This run uses the ASAP7 PDK with modified .lib files. The gates' delay, capacitance and power values were changed, so the results differ from those of the original ASAP7. The other PDK files (.lef, .gds, wire RC) are unchanged.

`config.mk`:
```
export PLATFORM = asap7
export DESIGN_NAME = afe_sync_sequencer
export DESIGN_NICKNAME = d
export VERILOG_FILES = /design/src/rtl/afe_sync_sequencer.sv
export SDC_FILE = /design/constraint.sdc
export NUM_CORES = 1
export LEC_CHECK = 0
export CORE_MARGIN = 1.2
export CORE_UTILIZATION = 52
export CORNER = TC
export DETAILED_ROUTE_END_ITERATION = 16
export DONT_BUFFER_PORTS = 1
export PLACE_DENSITY_LB_ADDON = 0.25
export REMOVE_ABC_BUFFERS = 1
export SKIP_LAST_GASP = 1
export SYNTH_ARGS = -nofsm -noshare
export SYNTH_HDL_FRONTEND = slang
export SYNTH_SLANG_ARGS = --single-unit
export TC_NLDM_LIB_FILES = /design/modified/asap7sc7p5t_AO_RVT_TT_nldm_211120.lib /design/modified/asap7sc7p5t_INVBUF_RVT_TT_nldm_220122.lib /design/modified/asap7sc7p5t_OA_RVT_TT_nldm_211120.lib /design/modified/asap7sc7p5t_SIMPLE_RVT_TT_nldm_211120.lib /design/modified/asap7sc7p5t_SEQ_RVT_TT_nldm_220123.lib
```
`constraint.sdc`:
```
# times in ps, capacitances in fF
create_clock -name clk -period 330 [get_ports clk]
set_input_delay 16.5 -clock clk [delete_from_list [all_inputs] [get_ports clk]]
set_output_delay 16.5 -clock clk [all_outputs]
set_load 2 [all_outputs]
```
`src/rtl/afe_sync_sequencer.sv`:
```
// afe_sync_sequencer: power-up and resynchronization sequencer for the AFE
// converter interface. The converters are held in reset, released, and then
// sent a timed SYNC pulse. The sequencer waits for lock and retries with a
// full converter reset on timeout, latching a fault after MAX_TRIES failed
// attempts. In RUN, loss of lock or a host request re-issues SYNC only.
module afe_sync_sequencer #(
    parameter int CNT_W     = 20,
    parameter int T_PWR     = 1000,
    parameter int T_RST     = 100,
    parameter int SYNC_LEN  = 4,
    parameter int T_LOCK    = 4096,
    parameter int MAX_TRIES = 3
) (
    input  logic       clk,
    input  logic       reset_n,
    input  logic       lock,
    input  logic       resync_req,
    output logic       conv_reset_n,
    output logic       sync,
    output logic       ready,
    output logic       fault,
    output logic [3:0] retry_cnt
);

    // Counter reload values: a timed state lasting N cycles loads N-1 and
    // leaves on the edge where the counter reads zero.
    localparam logic [CNT_W-1:0] LD_PWR  = CNT_W'(T_PWR - 1);
    localparam logic [CNT_W-1:0] LD_RST  = CNT_W'(T_RST - 1);
    localparam logic [CNT_W-1:0] LD_SYNC = CNT_W'(SYNC_LEN - 1);
    localparam logic [CNT_W-1:0] LD_LOCK = CNT_W'(T_LOCK - 1);
    localparam logic [CNT_W-1:0] CNT_ONE = CNT_W'(1);
    localparam logic [3:0]       TRIES   = 4'(MAX_TRIES);

    typedef enum logic [2:0] {
        S_PWR_WAIT,
        S_SETTLE,
        S_SYNC,
        S_LOCK_WAIT,
        S_RUN,
        S_FAULT
    } state_t;

    state_t           state;
    logic [CNT_W-1:0] cnt;
    logic             lock_m;
    logic             lock_s;
    logic [3:0]       retry_inc;
    logic             cnt_zero;

    assign cnt_zero = (cnt == '0);

    // Failed-attempt count after one more timeout; never exceeds MAX_TRIES.
    assign retry_inc = (retry_cnt < TRIES) ? retry_cnt + 4'd1 : retry_cnt;

    // Two-flop synchronizer for the asynchronous lock status.
    always_ff @(posedge clk or negedge reset_n) begin
        if (!reset_n) begin
            lock_m <= 1'b0;
            lock_s <= 1'b0;
        end else begin
            lock_m <= lock;
            lock_s <= lock_m;
        end
    end

    // Sequencer FSM; outputs are registered alongside each state change.
    always_ff @(posedge clk or negedge reset_n) begin
        if (!reset_n) begin
            state        <= S_PWR_WAIT;
            cnt          <= LD_PWR;
            conv_reset_n <= 1'b0;
            sync         <= 1'b0;
            ready        <= 1'b0;
            fault        <= 1'b0;
            retry_cnt    <= 4'd0;
        end else begin
            case (state)
                S_PWR_WAIT: begin
                    if (cnt_zero) begin
                        state        <= S_SETTLE;
                        cnt          <= LD_RST;
                        conv_reset_n <= 1'b1;
                    end else begin
                        cnt <= cnt - CNT_ONE;
                    end
                end
                S_SETTLE: begin
                    if (cnt_zero) begin
                        state <= S_SYNC;
                        cnt   <= LD_SYNC;
                        sync  <= 1'b1;
                    end else begin
                        cnt <= cnt - CNT_ONE;
                    end
                end
                S_SYNC: begin
                    if (cnt_zero) begin
                        state <= S_LOCK_WAIT;
                        cnt   <= LD_LOCK;
                        sync  <= 1'b0;
                    end else begin
                        cnt <= cnt - CNT_ONE;
                    end
                end
                S_LOCK_WAIT: begin
                    // Lock takes priority over a coincident timeout.
                    if (lock_s) begin
                        state     <= S_RUN;
                        ready     <= 1'b1;
                        retry_cnt <= 4'd0;
                    end else if (cnt_zero) begin
                        retry_cnt    <= retry_inc;
                        conv_reset_n <= 1'b0;
                        if (retry_inc == TRIES) begin
                            state <= S_FAULT;
                            fault <= 1'b1;
                        end else begin
                            state <= S_PWR_WAIT;
                            cnt   <= LD_PWR;
                        end
                    end else begin
                        cnt <= cnt - CNT_ONE;
                    end
                end
                S_RUN: begin
                    // Lock loss and host request collapse into one resync.
                    if (!lock_s || resync_req) begin
                        state <= S_SYNC;
                        cnt   <= LD_SYNC;
                        sync  <= 1'b1;
                        ready <= 1'b0;
                    end
                end
                S_FAULT: begin
                    if (resync_req) begin
                        state     <= S_PWR_WAIT;
                        cnt       <= LD_PWR;
                        fault     <= 1'b0;
                        retry_cnt <= 4'd0;
                    end
                end
                default: begin
                    state        <= S_PWR_WAIT;
                    cnt          <= LD_PWR;
                    conv_reset_n <= 1'b0;
                    sync         <= 1'b0;
                    ready        <= 1'b0;
                    fault        <= 1'b0;
                    retry_cnt    <= 4'd0;
                end
            endcase
        end
    end

endmodule

```
`asap7_excerpts/config.mk`:
```
# Excerpt of asap7/config.mk
# The design's config.mk overrides what is set with ?=.
export DONT_USE_CELLS          = *x1p*_ASAP7* *xp*_ASAP7*
export DONT_USE_CELLS          += SDF* ICG*
export MIN_ROUTING_LAYER       ?= M2
export MIN_CLK_ROUTING_LAYER   ?= M4
export MAX_ROUTING_LAYER       ?= M7
```
`asap7_excerpts/tech.lef`:
```
# Excerpt of asap7/lef/asap7_tech_1x_201209.lef
LAYER M2
  TYPE ROUTING ;
  DIRECTION HORIZONTAL ;
  WIDTH 0.018 ;
  PITCH 0.045 0.036 ;
END M2
LAYER M3
  TYPE ROUTING ;
  DIRECTION VERTICAL ;
  PITCH 0.036 ;
  WIDTH 0.018 ;
END M3
LAYER M4
  TYPE ROUTING ;
  DIRECTION HORIZONTAL ;
  PITCH 0.048 ;
  WIDTH 0.024 ;
END M4
LAYER M5
  TYPE ROUTING ;
  DIRECTION VERTICAL ;
  PITCH 0.048 ;
  WIDTH 0.024 ;
END M5
LAYER M6
  TYPE ROUTING ;
  DIRECTION HORIZONTAL ;
  PITCH 0.064 ;
  WIDTH 0.032 ;
END M6
LAYER M7
  TYPE ROUTING ;
  DIRECTION VERTICAL ;
  PITCH 0.064 ;
  WIDTH 0.032 ;
  TYPE ROUTING ;
  DIRECTION VERTICAL ;
END M7
# Excerpt of asap7/lef/asap7sc7p5t_28_R_1x_220121a.lef
SITE asap7sc7p5t
  CLASS CORE ;
  SIZE 0.054 BY 0.270 ;
END asap7sc7p5t
```
`asap7_excerpts/setRC.tcl`:
```
# Excerpt of asap7/setRC.tcl
# kohm/um and fF/um, for estimates until the routed wires are extracted.
set_layer_rc -layer M2 -resistance 4.62311E-02 -capacitance 1.84542E-01
set_layer_rc -layer M3 -resistance 3.63251E-02 -capacitance 1.53955E-01
set_layer_rc -layer M4 -resistance 2.03083E-02 -capacitance 1.89434E-01
set_layer_rc -layer M5 -resistance 1.93005E-02 -capacitance 1.71593E-01
set_layer_rc -layer M6 -resistance 1.18619E-02 -capacitance 1.76146E-01
set_layer_rc -layer M7 -resistance 1.25311E-02 -capacitance 1.47030E-01
set_wire_rc -signal -resistance 3.23151E-02 -capacitance 1.73323E-01
set_wire_rc -clock -resistance 5.13971E-02 -capacitance 1.44549E-01
```
`asap7_excerpts/modified/cells.lib`:
```
/* Modified .lib (not the original ASAP7 values) */
/* Excerpt of the modified library that the flow read. It holds, for a selection of cell families,
   the type with the most instances after synthesis of run 1. It also covers part of the worst setup
   path after layout of run 1. Some of that path's arcs have their delay table, with only the index
   points near the path's slews and loads. Further tables are examples, with their first few index
   points only. Units and nominal conditions, the same in each file, are given once. Other cells,
   attributes and tables are omitted. */
/* /design/modified/asap7sc7p5t_AO_RVT_TT_nldm_211120.lib (modified) */
library (asap7sc7p5t_AO_RVT_TT_nldm_211120) {
  delay_model : table_lookup;
  capacitive_load_unit (1,ff);
  leakage_power_unit : "1pW";
  time_unit : "1ps";
  voltage_unit : "1V";
  nom_voltage : 0.7;
  lu_table_template (delay_template_7x7_x1) {
    variable_1 : input_net_transition;
    variable_2 : total_output_net_capacitance;
  }
  power_lut_template (power_template_7x7_x1) {
    variable_1 : input_transition_time;
    variable_2 : total_output_net_capacitance;
  }
  cell (AO21x1_ASAP7_75t_R) {
    area : 0.08748;
    leakage_power () {
      value : 214.759;
    }
    pin (Y) {
      direction : output;
      function : "(A1 * A2) + (B)";
      timing () {
        related_pin : "A1";
        timing_sense : positive_unate;
        timing_type : combinational;
        cell_rise (delay_template_7x7_x1) {
          index_1 ("5, 10");
          index_2 ("0.72, 1.44, 2.88");
          values ( \
            "18.6796, 22.346, 29.0081", \
            "19.9208, 23.5854, 30.2414" \
          );
        }
      }
      internal_power () {
        related_pin : "B";
        when : "(!A1 * !A2)";
        rise_power (power_template_7x7_x1) {
          index_1 ("5, 10");
          index_2 ("0.72, 1.44");
          values ( \
            "0.0778254, 0.080947", \
            "0.0746222, 0.0775675" \
          );
        }
      }
    }
    pin (A1) {
      direction : input;
      capacitance : 0.550465;
    }
    pin (A2) {
      direction : input;
      capacitance : 0.56432;
    }
    pin (B) {
      direction : input;
      capacitance : 0.56503;
    }
  }
}
/* /design/modified/asap7sc7p5t_INVBUF_RVT_TT_nldm_220122.lib (modified) */
library (asap7sc7p5t_INVBUF_RVT_TT_nldm_211120) {
  lu_table_template (delay_template_7x7_x1) {
    variable_1 : input_net_transition;
    variable_2 : total_output_net_capacitance;
  }
  cell (BUFx6f_ASAP7_75t_R) {
    area : 0.1458;
    leakage_power () {
      value : 712.133;
    }
    pin (Y) {
      direction : output;
      function : "A";
      timing () {
        related_pin : "A";
        timing_sense : positive_unate;
        timing_type : combinational;
        cell_rise (delay_template_7x7_x1) {
          index_1 ("5, 10");
          index_2 ("2.88, 5.76, 11.52");
          values ( \
            "11.7511, 13.6883, 17.0903", \
            "13.1359, 15.0691, 18.476" \
          );
        }
      }
    }
    pin (A) {
      direction : input;
      capacitance : 1.0465;
    }
  }
  cell (INVx1_ASAP7_75t_R) {
    area : 0.04374;
    leakage_power () {
      value : 143.756;
    }
    pin (Y) {
      direction : output;
      function : "!A";
    }
    pin (A) {
      direction : input;
      capacitance : 0.607529;
    }
  }
  cell (INVx3_ASAP7_75t_R) {
    area : 0.0729;
    pin (Y) {
      direction : output;
      function : "!A";
      timing () {
        related_pin : "A";
        timing_sense : negative_unate;
        timing_type : combinational;
        cell_rise (delay_template_7x7_x1) {
          index_1 ("20, 40");
          index_2 ("2.88, 5.76, 11.52");
          values ( \
            "9.33377, 12.6473, 18.267", \
            "12.641, 17.1713, 23.9029" \
          );
        }
      }
    }
    pin (A) {
      direction : input;
      capacitance : 1.73152;
    }
  }
}
/* /design/modified/asap7sc7p5t_OA_RVT_TT_nldm_211120.lib (modified) */
library (asap7sc7p5t_OA_RVT_TT_nldm_211120) {
  lu_table_template (delay_template_7x7_x1) {
    variable_1 : input_net_transition;
    variable_2 : total_output_net_capacitance;
  }
  power_lut_template (power_template_7x7_x1) {
    variable_1 : input_transition_time;
    variable_2 : total_output_net_capacitance;
  }
  cell (OA21x2_ASAP7_75t_R) {
    area : 0.10206;
    leakage_power () {
      value : 360.979;
    }
    pin (Y) {
      direction : output;
      function : "(A1 * B) + (A2 * B)";
      timing () {
        related_pin : "A1";
        timing_sense : positive_unate;
        timing_type : combinational;
        cell_rise (delay_template_7x7_x1) {
          index_1 ("5, 10, 20");
          index_2 ("1.44, 2.88, 5.76");
          values ( \
            "20.8246, 24.4656, 30.7851", \
            "22.3261, 25.9646, 32.2764", \
            "25.5943, 29.1776, 35.5004" \
          );
        }
      }
      internal_power () {
        related_pin : "B";
        when : "(!A1 * A2)";
        rise_power (power_template_7x7_x1) {
          index_1 ("5, 10, 20");
          index_2 ("1.44, 2.88");
          values ( \
            "0.164767, 0.172729", \
            "0.161254, 0.168976", \
            "0.157284, 0.16086" \
          );
        }
      }
    }
    pin (A1) {
      direction : input;
      capacitance : 0.549137;
    }
    pin (A2) {
      direction : input;
      capacitance : 0.579042;
    }
    pin (B) {
      direction : input;
      capacitance : 0.566927;
    }
  }
}
/* /design/modified/asap7sc7p5t_SIMPLE_RVT_TT_nldm_211120.lib (modified) */
library (asap7sc7p5t_SIMPLE_RVT_TT_nldm_211120) {
  lu_table_template (delay_template_7x7_x1) {
    variable_1 : input_net_transition;
    variable_2 : total_output_net_capacitance;
  }
  cell (AND3x1_ASAP7_75t_R) {
    area : 0.08748;
    leakage_power () {
      value : 160.208;
    }
    pin (Y) {
      direction : output;
      function : "(A * B * C)";
    }
    pin (A) {
      direction : input;
      capacitance : 0.448214;
    }
    pin (B) {
      direction : input;
      capacitance : 0.420291;
    }
    pin (C) {
      direction : input;
      capacitance : 0.41974;
    }
  }
  cell (AND5x2_ASAP7_75t_R) {
    area : 0.2916;
    pin (Y) {
      direction : output;
      function : "(A * B * C * D * E)";
      timing () {
        related_pin : "A";
        timing_sense : positive_unate;
        timing_type : combinational;
        cell_rise (delay_template_7x7_x1) {
          index_1 ("20, 40");
          index_2 ("5.76, 11.52");
          values ( \
            "25.7703, 33.3806", \
            "28.7935, 36.4041" \
          );
        }
      }
    }
    pin (A) {
      direction : input;
      capacitance : 0.758035;
    }
    pin (B) {
      direction : input;
      capacitance : 0.721218;
    }
    pin (C) {
      direction : input;
      capacitance : 0.743142;
    }
    pin (D) {
      direction : input;
      capacitance : 0.72019;
    }
    pin (E) {
      direction : input;
      capacitance : 0.71055;
    }
  }
  cell (NAND2x1_ASAP7_75t_R) {
    area : 0.08748;
    leakage_power () {
      value : 160.574;
    }
    pin (Y) {
      direction : output;
      function : "(!A) + (!B)";
      timing () {
        related_pin : "A";
        timing_sense : negative_unate;
        timing_type : combinational;
        cell_rise (delay_template_7x7_x1) {
          index_1 ("5, 10, 20");
          index_2 ("0.72, 1.44");
          values ( \
            "7.57528, 9.73915", \
            "8.82752, 11.0624", \
            "11.498, 13.6908" \
          );
        }
      }
    }
    pin (A) {
      direction : input;
      capacitance : 1.0595;
    }
    pin (B) {
      direction : input;
      capacitance : 1.05965;
    }
  }
  cell (NOR2x1_ASAP7_75t_R) {
    area : 0.08748;
    leakage_power () {
      value : 160.843;
    }
    pin (Y) {
      direction : output;
      function : "(!A * !B)";
    }
    pin (A) {
      direction : input;
      capacitance : 0.931265;
    }
    pin (B) {
      direction : input;
      capacitance : 0.945977;
    }
  }
  cell (NOR2x2_ASAP7_75t_R) {
    area : 0.1458;
    pin (Y) {
      direction : output;
      function : "(!A * !B)";
      timing () {
        related_pin : "B";
        timing_sense : negative_unate;
        timing_type : combinational;
        cell_fall (delay_template_7x7_x1) {
          index_1 ("80, 160, 320");
          index_2 ("1.44, 2.88, 5.76");
          values ( \
            "14.2493, 18.301, 24.6987", \
            "19.0349, 24.5363, 33.2457", \
            "25.7095, 33.1199, 44.7819" \
          );
        }
      }
    }
    pin (A) {
      direction : input;
      capacitance : 1.79563;
    }
    pin (B) {
      direction : input;
      capacitance : 1.90727;
    }
  }
  cell (OR3x1_ASAP7_75t_R) {
    area : 0.08748;
    leakage_power () {
      value : 131.386;
    }
    pin (Y) {
      direction : output;
      function : "(A) + (B) + (C)";
      timing () {
        related_pin : "A";
        timing_sense : positive_unate;
        timing_type : combinational;
        cell_rise (delay_template_7x7_x1) {
          index_1 ("5, 10");
          index_2 ("0.72, 1.44");
          values ( \
            "10.3777, 12.7647", \
            "11.6847, 14.0672" \
          );
        }
      }
    }
    pin (A) {
      direction : input;
      capacitance : 0.561934;
    }
    pin (B) {
      direction : input;
      capacitance : 0.525409;
    }
    pin (C) {
      direction : input;
      capacitance : 0.525681;
    }
  }
  cell (TIEHIx1_ASAP7_75t_R) {
    area : 0.04374;
    leakage_power () {
      value : 2.06056;
    }
    pin (H) {
      direction : output;
      function : "1";
    }
  }
  cell (XNOR2x2_ASAP7_75t_R) {
    area : 0.16038;
    leakage_power () {
      value : 527.478;
    }
    pin (Y) {
      direction : output;
      function : "(A * B) + (!A * !B)";
      timing () {
        related_pin : "A";
        timing_sense : positive_unate;
        timing_type : combinational;
        when : "B";
        cell_rise (delay_template_7x7_x1) {
          index_1 ("5, 10");
          index_2 ("1.44, 2.88");
          values ( \
            "17.205, 20.1086", \
            "18.1121, 21.0153" \
          );
        }
      }
    }
    pin (A) {
      direction : input;
      capacitance : 0.81703;
    }
    pin (B) {
      direction : input;
      capacitance : 0.789892;
    }
  }
}
/* /design/modified/asap7sc7p5t_SEQ_RVT_TT_nldm_220123.lib (modified) */
library (asap7sc7p5t_SEQ_RVT_TT_nldm_220123) {
  lu_table_template (delay_template_7x7) {
    variable_1 : input_net_transition;
    variable_2 : total_output_net_capacitance;
  }
  power_lut_template (passive_power_template_7x1) {
    variable_1 : input_transition_time;
  }
  cell (DFFASRHQNx1_ASAP7_75t_R) {
    area : 0.37908;
    leakage_power () {
      value : 640.592;
    }
    pin (QN) {
      direction : output;
      function : "IQN";
      timing () {
        related_pin : "CLK";
        timing_sense : non_unate;
        timing_type : rising_edge;
        cell_rise (delay_template_7x7) {
          index_1 ("20, 40");
          index_2 ("2.88, 5.76");
          values ( \
            "62.3836, 74.9353", \
            "67.3445, 79.8998" \
          );
        }
      }
    }
    pin (CLK) {
      direction : input;
      capacitance : 0.472157;
      internal_power () {
        when : "(!D * !RESETN * !SETN * !QN)";
        rise_power (passive_power_template_7x1) {
          index_1 ("5, 10");
          values ( \
            "0.162879, 0.161106" \
          );
        }
      }
    }
    pin (D) {
      direction : input;
      capacitance : 0.572913;
    }
    pin (RESETN) {
      direction : input;
      capacitance : 0.754586;
    }
    pin (SETN) {
      direction : input;
      capacitance : 1.10104;
    }
    ff (IQN,IQNN) {
      clear : "!SETN";
      clocked_on : "CLK";
      next_state : "!D";
      preset : "!RESETN";
    }
  }
}
```
# results with the modified .lib
# Use of the excerpt's cells after synthesis of run 1
# cell n total_area_um2
set synth_cells_by_type {}
lappend synth_cells_by_type {DFFASRHQNx1 33 12.510}
lappend synth_cells_by_type {INVx1 26 1.137}
lappend synth_cells_by_type {AO21x1 17 1.487}
lappend synth_cells_by_type {OA21x2 12 1.225}
lappend synth_cells_by_type {OR3x1 11 0.962}
lappend synth_cells_by_type {AND3x1 10 0.875}
lappend synth_cells_by_type {NAND2x1 9 0.787}
lappend synth_cells_by_type {NOR2x1 8 0.700}
lappend synth_cells_by_type {BUFx6f 4 0.583}
lappend synth_cells_by_type {XNOR2x2 3 0.481}
lappend synth_cells_by_type {AND5x2 1 0.292}
lappend synth_cells_by_type {NOR2x2 1 0.146}
lappend synth_cells_by_type {INVx3 1 0.073}
lappend synth_cells_by_type {TIEHIx1 1 0.044}
lappend synth_cells_by_type {{types not in the excerpt (30)} 92 11.445}
lappend synth_cells_by_type {total 229 32.747}

# Worst setup path after layout of run 1, arc by arc
# Extracted parasitics: loads include the wires, and delays are computed at the effective capacitance, not at the whole load.
dict set report layout_launch {
  kind {reg-to-reg}
  launch_clk_at_ps 39.8
}
# cell pins edges wire_delay_in_ps input_transition_ps load_fF arc_delay_ps t_out_ps
set layout_arcs {}
lappend layout_arcs {DFFASRHQNx1 CLK->QN rise->rise 0.0 24.5 4.03 68.4 108.2}
lappend layout_arcs {AND4x1 A->Y rise->rise 0.3 44.9 5.79 34.5 143.0}
lappend layout_arcs {AND5x2 A->Y rise->rise 0.5 34.6 6.67 28.9 172.4}
lappend layout_arcs {OA211x2 A2->Y rise->rise 0.7 23.6 20.33 67.1 240.2}
lappend layout_arcs {NOR2x2 B->Y rise->fall 6.4 103.9 4.94 25.1 271.6}
lappend layout_arcs {INVx3 A->Y fall->rise 0.3 29.0 5.32 13.8 285.7}
lappend layout_arcs {OA21x2 A1->Y rise->rise 0.6 17.4 0.71 22.9 309.2}
dict set report layout_path_end {
  arrival_ps 309.3
  required_ps 353.7
  slack_ps 44.4
}

# results with the modified .lib
==> impl_metrics.ini, run 1 <==
[global_route]
gr-usage-all-layers_pct = 7.10
grt_pass1_vias = 2063
grt_use_m3_pct = 13.7
use_m2_pct = 16.6
grt_max_degree = 34
m4_usage_pct = 2.34
gr-max-usage-layer = M2
overflow = 0
grt_pass1_wl_microns = 1000

[cts]
htree_num_levels = 2
cts.sinks = 33
clockBufferDepth = 2
cts-root-buf = BUFx2
clk_latency_ps = 40
ctsHoldBuffers = 7
cts_setup_buffers = 0
cts_buffers = 5
ctsResizeCount = 0
cts_tree = built
clkSlewWorstSetupHoldPaths_ps = 25

[logic_synthesis]
synthTopCellsByArea = DFFASRHQNx1 38%, AOI211x1 4.8%, AO21x1 4.5%, OA21x2 3.7%, INVx1 3.5%
seq_area_frac_synth_pct = 38.2
synth_flop_cell = DFFASRHQNx1
yosys.cell_types.count = 44
yosysMostFrequentCell = DFFASRHQNx1
synth_warnings = 1
synth-seq-cells = 33
synth_top_area_share_pct = 38.2
synthCells = 229
syn_area_sq_um = 32.7
synth_largest_area_cell = DFFASRHQNx1
ys_top_cells_by_count = 33 x DFFASRHQNx1, 26 x INVx1, 17 x AO21x1
avgSynthCellArea_sq_um = 0.143
async_flop_share_pct = 100

[pwr]
vdd_drop_max_mv = 2.64
finalPower_uw = 477
p_comb_share_pct = 59.1
p_int_uw = 243
clkPwrFrac_pct = 11.7
seq_power_share_pct = 29.2
p_leak_uw = 0.0502
p_sw_share_pct = 49.1
power_density_nw_per_um2 = 13300
power_switching_uw = 234

[detailed_routing]
wl_m3_microns = 298
m4_length_microns = 54
postRouteAntennaNets = 0
wl_m2_microns = 233
drt-pass1-iter-count = 4
viasPerCell = 7.04
wl_per_cell_microns = 1.83
drt_iter0_markers = 73
drc_errors = 0
vias = 2303
wirelength_microns = 600

[place]
dp_hpwl_microns = 435
portBuffers = 0
gp_congestion = 0.573
detailedPlace.worstSlack_ps = 51.5
place_inst = 313
dpl_cell_area_sq_um = 34.9

[floorplan]
start_util_pct = 54.9
fp.dieH_microns = 10.3
core_area_sq_um = 59.6
die_area_sq_um = 107
io_pins = 12
rows = 28
die_x_microns = 10.3

[worst_setup_path]
critPathLaunchType = flip-flop
arrival_ps = 309
crit_fanout = 21
ff2ff_setup_slack_ps = 44
reg2reg_from = cnt[0]$_DFFE_PN1P_
critPathRequiredTime_ps = 354
crit_start = cnt[0]$_DFFE_PN1P_
endpoint = cnt[9]$_DFFE_PN1P_
worstReg2RegEnd = cnt[9]$_DFFE_PN1P_
end_kind = flip-flop
path_class = flip-flop to flip-flop
worstRegToRegCells = 6

[sta]
rsz0062_at_grt = no
setup_viol = 0
setup_slack_ps = 44.4
finalHoldViolations = 0
finClkSkew_ps = 3.90
timing.final.crit_period_ps = 286
maxSlewViolCount = 0
max_freq_mhz = 3500
tightest_slew_ps = 141
final.setup.tns_ps = 0
fin_crit_sh_pct = 86.5
slew-limit-headroom_pct = 56.0

[final_layout]
finalNonFillerCells = 327
layout.nets = 275
drive_above_1_share_pct = 26.9
syn_to_final_growth_pct = 9.88
multi_input_area_sq_um = 17.2
antenna_cells = 0
fillers = 337
finalInstanceArea_sq_um = 36.0
ff_latch_area_sq_um = 12.5

[flow_run]
maxCapViolations = 0

[worst_hold_path]
hold_class = input pin to async pin

[outcome]
status = completed
## placed cells by master, fill, tap and decap left out, drive strengths merged
cell type | netlist | routed
OAI21 | 8 | 8
DFFASRHQN | 33 | 33
AOI211 | 9 | 9
OA21 | 12 | 12
NAND2 | 10 | 10
AND3 | 10 | 10
AO32 | 1 | 1
AO21 | 23 | 23
AND4 | 9 | 9
AOI21 | 8 | 8
XNOR2 | 3 | 3
OAI22 | 5 | 5
INV | 28 | 28
NOR2 | 9 | 9
AND5 | 8 | 8
OR5 | 1 | 1
NOR3 | 1 | 1
TIEHI | 1 | 33
AO22 | 2 | 2
OA31 | 2 | 2
AO221 | 1 | 1
NAND3 | 2 | 2
AOI22 | 2 | 2
OA211 | 4 | 4
AND2 | 5 | 5
OR4 | 2 | 2
OR2 | 4 | 4
OR3 | 12 | 12
BUF | 14 | 24
## registers in the layout, summed over array words and instances, names as in the netlist
name and cells:
cnt 20, retry_cnt 4, state 3, conv_reset_n 1, fault 1, lock_m 1
lock_s 1, ready 1, sync 1
## metrics by stage
| stage | hold slack [ps] | utilization (%) |
|---|---|---|
| 2_1_floorplan | -7.23 | - |
| 3_3_place_gp | -2.69 | 58.5 |
| 3_5_place_dp | -2.92 | 58.5 |
| 4_1_cts | 8.38 | 60.4 |
| 5_1_grt | 8.01 | 60.4 |
| 6_report | 2.41 | 60.4 |
## power groups by stage
stage | Clock [uW] | Sequential [uW] | Combinational, uW
final | 56.1 | 139 | 282
after global routing | 60.9 | 143 | 299
after CTS | 57.7 | 139 | 281
after detailed placement | 0 | 141 | 276
after global placement | 0 | 140 | 274
after floorplan | 0 | 148 | 226
## logic make-up (layout without fill, tap and decap cells)
kind of cell,after synthesis,in the layout,synth area share [%]
buffers and inverters,42,52,9.26
XOR/XNOR,3,3,1.47
other,1,33,0.134
AND/OR/NAND/NOR,73,73,22.8
AO/OA/AOI/OAI,77,77,28.2
flip-flops,33,33,38.2
## how the worst min path moves through the flow
stage,from,to,slack (ps),depth (start not counted)
after floorplan,reset_n,cnt[0]$_DFFE_PN1P_,-7,0
after global placement,reset_n,cnt[8]$_DFFE_PN1P_,-3,0
after detailed placement,reset_n,cnt[8]$_DFFE_PN1P_,-3,0
after CTS,reset_n,lock_m$_DFF_PN0_,8,2
after global routing,reset_n,cnt[18]$_DFFE_PN0P_,8,2
final,reset_n,cnt[18]$_DFFE_PN0P_,2,2
## area by class of cell
type	count	area share, %
Multi-Input combinational cell	153	47.7
Sequential cell	33	34.8
Tap cell	56	4.54
Tie cell	33	4.01
Timing Repair Buffer	17	3.85
Inverter	28	3.53
Clock buffer	7	1.62
## critical path, cell delays in order, from the launching register on
cell         delay [ps]
DFFASRHQNx1          68
AND4x1               35
AND5x2               29
OA211x2              67
NOR2x2               25
INVx3                14
OA21x2               23
## routing by layer
layer  share of wire (%)  vias to the layer above
M6                     0                        0
M1                     -                      872
M3                    50                      111
M4                   9.0                       13
M2                    39                     1307
M7                     0                        -
M5                   2.3                        0
No activity file was read; power rests on OpenSTA's default activity.
==> inputs of run 2 (changes only) <==
--- a/config.mk
+++ b/config.mk
@@ -6,8 +6,9 @@
 export NUM_CORES = 1
 export LEC_CHECK = 0
 export CORE_MARGIN = 1.2
-export CORE_UTILIZATION = 52
+export CORE_UTILIZATION = 45
 export CORNER = TC
+export CTS_CLUSTER_SIZE = 16
 export DETAILED_ROUTE_END_ITERATION = 16
 export DONT_BUFFER_PORTS = 1
 export PLACE_DENSITY_LB_ADDON = 0.25
# results with the modified .lib
==> impl_metrics.ini, run 2 (synthesis results as in run 1) <==
[outcome]
status = completed

[pwr]
seq_power_share_pct = 30.7
vdd_drop_max_mv = 2.83
p_sw_share_pct = 50.0
p_comb_share_pct = 58.8
power_density_nw_per_um2 = 13100
p_int_uw = 234
p_leak_uw = 0.0492
clkPwrFrac_pct = 10.5
power_switching_uw = 234

[cts]
cts-root-buf = BUFx2
ctsResizeCount = 0
clockBufferDepth = 2
cts_buffers = 5
htree_num_levels = 2
clkSlewWorstSetupHoldPaths_ps = 24
cts.sinks = 33
cts_tree = built
cts_setup_buffers = 0
clk_latency_ps = 39

[floorplan]
rows = 31
die_area_sq_um = 119
die_x_microns = 10.9
io_pins = 12
core_area_sq_um = 71.0
start_util_pct = 46.1
fp.dieH_microns = 10.9

[sta]
finClkSkew_ps = 3.37
finalHoldViolations = 0
fin_crit_sh_pct = 87.2
setup_viol = 0
maxSlewViolCount = 0
tightest_slew_ps = 134
max_freq_mhz = 3470
slew-limit-headroom_pct = 58.1
timing.final.crit_period_ps = 288
rsz0062_at_grt = no
final.setup.tns_ps = 0

[detailed_routing]
viasPerCell = 7.01
wl_m3_microns = 291
wl_m2_microns = 256
wl_per_cell_microns = 1.82
wirelength_microns = 600
postRouteAntennaNets = 0
drt_iter0_markers = 51
drt-pass1-iter-count = 2
drc_errors = 0
vias = 2312
m4_length_microns = 41

[place]
portBuffers = 0
dp_hpwl_microns = 428
gp_congestion = 0.582

[worst_setup_path]
max_stage_delay_ps = 69
crit_fanout = 22
critPathRequiredTime_ps = 354
end_kind = flip-flop
path_class = flip-flop to flip-flop
cpLargestDelayFamily = compound AO/OA/AOI/OAI gates
cp_cell_sequence = AND4x1 -> AND5x2 -> OA211x2 -> OA31x2 -> AO21x2
worst-path-buf-inv = 0
arrival_ps = 312
critPathLaunchType = flip-flop
crit_slowest_cell = DFFASRHQNx1

[final_layout]
layout.nets = 273
largest_reg_flops = 20
syn_to_final_growth_pct = 9.39
fillers = 388
final_util_pct = 50.5
reg_top3 = cnt: 20 flops, retry_cnt: 4 flops, state: 3 flops
drive_above_1_share_pct = 26.1
top_register = cnt
final_cell_mix = 33 x DFFASRHQNx1, 33 x TIEHIx1, 26 x INVx1
antenna_cells = 0

[global_route]
grt_pass1_wl_microns = 1010
gr-usage-all-layers_pct = 6.31
grt_max_degree = 34
overflow = 0
grt_pass1_vias = 2085

[worst_hold_path]
hold_class = input pin to async pin

[flow_run]
maxCapViolations = 0
## run 2: cell types whose count changed in the layout (fill, tap and decap cells not counted), sizes merged
| cell | previous run | this run |
|---|---|---|
| BUF | 24 | 20 |
| INV | 28 | 29 |
## run 2: worst register-to-register path, delay by kind of cell, from the launching register on
| kind | cells | stage delay, ps |
|---|---|---|
| AO/OA/AOI/OAI | 3 | 138 |
| flip-flops | 1 | 69 |
| AND/OR/NAND/NOR | 2 | 66 |
## run 2: final timing paths
path	startpoint	to	slack [ps]	cells after the start
setup / recovery	cnt[0]$_DFFE_PN1P_	cnt[16]$_DFFE_PN0P_	42	5
hold / removal	reset_n	cnt[13]$_DFFE_PN0P_	6	2
setup reg to reg	cnt[0]$_DFFE_PN1P_	cnt[16]$_DFFE_PN0P_	42	5
hold reg to reg	lock_m$_DFF_PN0_	lock_s$_DFF_PN0_	39	1
max in group asynchronous	reset_n	cnt[9]$_DFFE_PN1P_	260	2
min in group clk	resync_req	ready$_DFFE_PN0P_	11	4
## run 2: final cells by class
cell class	instances	area, sq um	area share [%]
multi-input cells	153	17.2	47.9
flip-flops and latches	33	12.5	34.9
well taps	62	1.81	5.05
tie cells	33	1.44	4.03
inverters	28	1.27	3.54
repair buffers	15	1.21	3.38
clock buffers	5	0.365	1.02
clock inverters	1	0.0583	0.163
## run 2: layer usage
metal	global-route usage, %	vias up	share of wire, %
M1	-	867	-
M5	1.34	0	1.7
M7	0	-	0
M3	11.6	100	49
M6	0	0	0
M4	1.65	15	6.8
M2	16.2	1330	43
## run 2: through the flow
step,worst slack (ps),total power [uW],instance area (sq um),cells,hold WS [ps]
2_1_floorplan,22.1,373,32.4,247,-7.23
3_3_place_gp,53.7,412,34.9,317,-0.906
3_5_place_dp,48.4,415,34.9,317,-0.995
4_1_cts,44.3,467,35.8,330,8.11
5_1_grt,33.2,493,35.8,330,6.61
6_report,42.1,468,35.8,330,6.48
## run 2: power groups by stage
stage | Clock (uW) | Sequential [uW] | Combinational [uW]
finish | 49.1 | 144 | 275
global route | 53.4 | 148 | 292
CTS | 50.2 | 143 | 274
detailed placement | 0 | 145 | 270
global placement | 0 | 144 | 268
floorplan | 0 | 148 | 226
## run 2: repair_timing
action / 4_1_cts / 5_1_grt
endpoints found under the hold margin: 35 / 0
endpoints found under the setup margin: 0 / 0
hold buffers: 7 / 0
==> inputs of run 3 (changes only) <==
--- a/config.mk
+++ b/config.mk
@@ -12,7 +12,6 @@
 export DETAILED_ROUTE_END_ITERATION = 16
 export DONT_BUFFER_PORTS = 1
 export PLACE_DENSITY_LB_ADDON = 0.25
-export REMOVE_ABC_BUFFERS = 1
 export SKIP_LAST_GASP = 1
 export SYNTH_ARGS = -nofsm -noshare
 export SYNTH_HDL_FRONTEND = slang
# results with the modified .lib
==> impl_metrics.ini, run 3 (synthesis results as in run 1) <==
[outcome]
status = completed

[floorplan]
rows = 31
start_util_pct = 46.1
fp.dieH_microns = 10.9
die_area_sq_um = 119
core_area_sq_um = 71.0
io_pins = 12
die_x_microns = 10.9

[detailed_routing]
wirelength_microns = 583
vias = 2297
wl_m2_microns = 252
m4_length_microns = 35
wl_m3_microns = 280
viasPerCell = 6.94
postRouteAntennaNets = 0
drt-pass1-iter-count = 3
drt_iter0_markers = 71
drc_errors = 0
wl_per_cell_microns = 1.76

[sta]
final.setup.tns_ps = 0
max_freq_mhz = 3410
maxSlewViolCount = 0
fin_crit_sh_pct = 88.8
finClkSkew_ps = 4.67
setup_viol = 0
tightest_slew_ps = 129
timing.final.crit_period_ps = 293
rsz0062_at_grt = no
slew-limit-headroom_pct = 59.6
finalHoldViolations = 0

[cts]
cts-root-buf = BUFx2
clockBufferDepth = 2
cts_tree = built
cts.sinks = 33
cts_buffers = 5
htree_num_levels = 2
clkSlewWorstSetupHoldPaths_ps = 27
clk_latency_ps = 41
ctsResizeCount = 0
cts_setup_buffers = 0

[global_route]
gr-usage-all-layers_pct = 6.09
grt_use_m3_pct = 11.5
use_m2_pct = 14.9
grt_max_degree = 34
overflow = 0
m4_usage_pct = 1.46
grt_pass1_vias = 1968
gr-max-usage-layer = M2
grt_pass1_wl_microns = 961

[final_layout]
top_register = cnt
finalNonFillerCells = 331
layout.nets = 272
largest_reg_flops = 20
final_cell_mix = 33 x DFFASRHQNx1, 33 x TIEHIx1, 26 x INVx1
finalInstanceArea_sq_um = 36.0
antenna_cells = 0
syn_to_final_growth_pct = 9.84
reg_top3 = cnt: 20 flops, retry_cnt: 4 flops, state: 3 flops
drive_above_1_share_pct = 26.4

[pwr]
vdd_drop_max_mv = 2.11
power_density_nw_per_um2 = 13200
p_leak_uw = 0.0496

[worst_setup_path]
critPathLaunchType = flip-flop
end_kind = flip-flop
critPathRequiredTime_ps = 356
path_class = flip-flop to flip-flop
arrival_ps = 319
crit_fanout = 23

[place]
dp_hpwl_microns = 419
dpl_cell_area_sq_um = 34.8
portBuffers = 0
place_inst = 316
gp_congestion = 0.522

[worst_hold_path]
hold_class = input pin to async pin

[flow_run]
maxCapViolations = 0
## run 3: cell types whose count changed in the layout (fill, tap and decap cells not counted)
cell / delta
BUFx3: -1
BUFx4f: +2
## run 3: area by class of cell
class / instances / area (sq um)
clock buffer: 7 / 0.598
timing repair buffer: 14 / 1.12
clock inverter: 1 / 0.0583
multi-input combinational: 153 / 17.2
tie: 33 / 1.44
sequential: 33 / 12.5
fill: 400 / 35.0
inverter: 28 / 1.27
tap: 62 / 1.81
## run 3: what timing repair did
| item | in CTS | in global routing |
|---|---|---|
| endpoints found under the hold margin | 35 | 0 |
| setup endpoints to repair | 0 | 0 |
| hold buffers | 7 | 0 |
## run 3: per-stage QoR
| stage | util [%] | total power (uW) | worst slack [ps] | hold WS [ps] |
|---|---|---|---|---|
| 2_1_floorplan | - | 389 | 87.9 | -7.23 |
| 3_5_place_dp | 49.0 | 410 | 46.3 | -1.31 |
| 3_3_place_gp | 49.0 | 409 | 51.0 | -1.27 |
| 6_report | 50.7 | 473 | 37.1 | 5.61 |
| 4_1_cts | 50.7 | 473 | 40.9 | 8.10 |
| 5_1_grt | 50.7 | 496 | 27.7 | 7.92 |
## run 3: path summary, 6_finish.rpt
path	to	cells after the start	startpoint	slack (ps)
min reg2reg	lock_s$_DFF_PN0_	1	lock_m$_DFF_PN0_	39
min	retry_cnt[2]$_DFFE_PN0P_	2	reset_n	6
max in group asynchronous	cnt[0]$_DFFE_PN1P_	2	reset_n	262
max reg2reg	cnt[16]$_DFFE_PN0P_	5	cnt[9]$_DFFE_PN1P_	37
max	cnt[16]$_DFFE_PN0P_	5	cnt[9]$_DFFE_PN1P_	37
min in group clk	ready$_DFFE_PN0P_	4	resync_req	11
## run 3: per-layer routing
| metal | up-vias | share of wire, % |
|---|---|---|
| M7 | - | 0 |
| M6 | 0 | 0 |
| M5 | 0 | 2.6 |
| M4 | 13 | 6.0 |
| M3 | 107 | 48 |
| M2 | 1310 | 43 |
| M1 | 867 | - |
## run 3: worst max-delay path, cell delays in order, from the launching register on
cell and delay (ps):
DFFASRHQNx1 75, AND4x2 29, AND5x2 30, OA211x2 69
OA31x2 48, AO21x2 18
## run 3: power by group
part,leakage [uW],switching [uW],total (uW),internal (uW)
Clock,0.00121,40.5,59.3,18.8
Sequential,0.0120,55.3,153,97.5
Combinational,0.0364,139,261,122
Total,0.0496,235,473,238
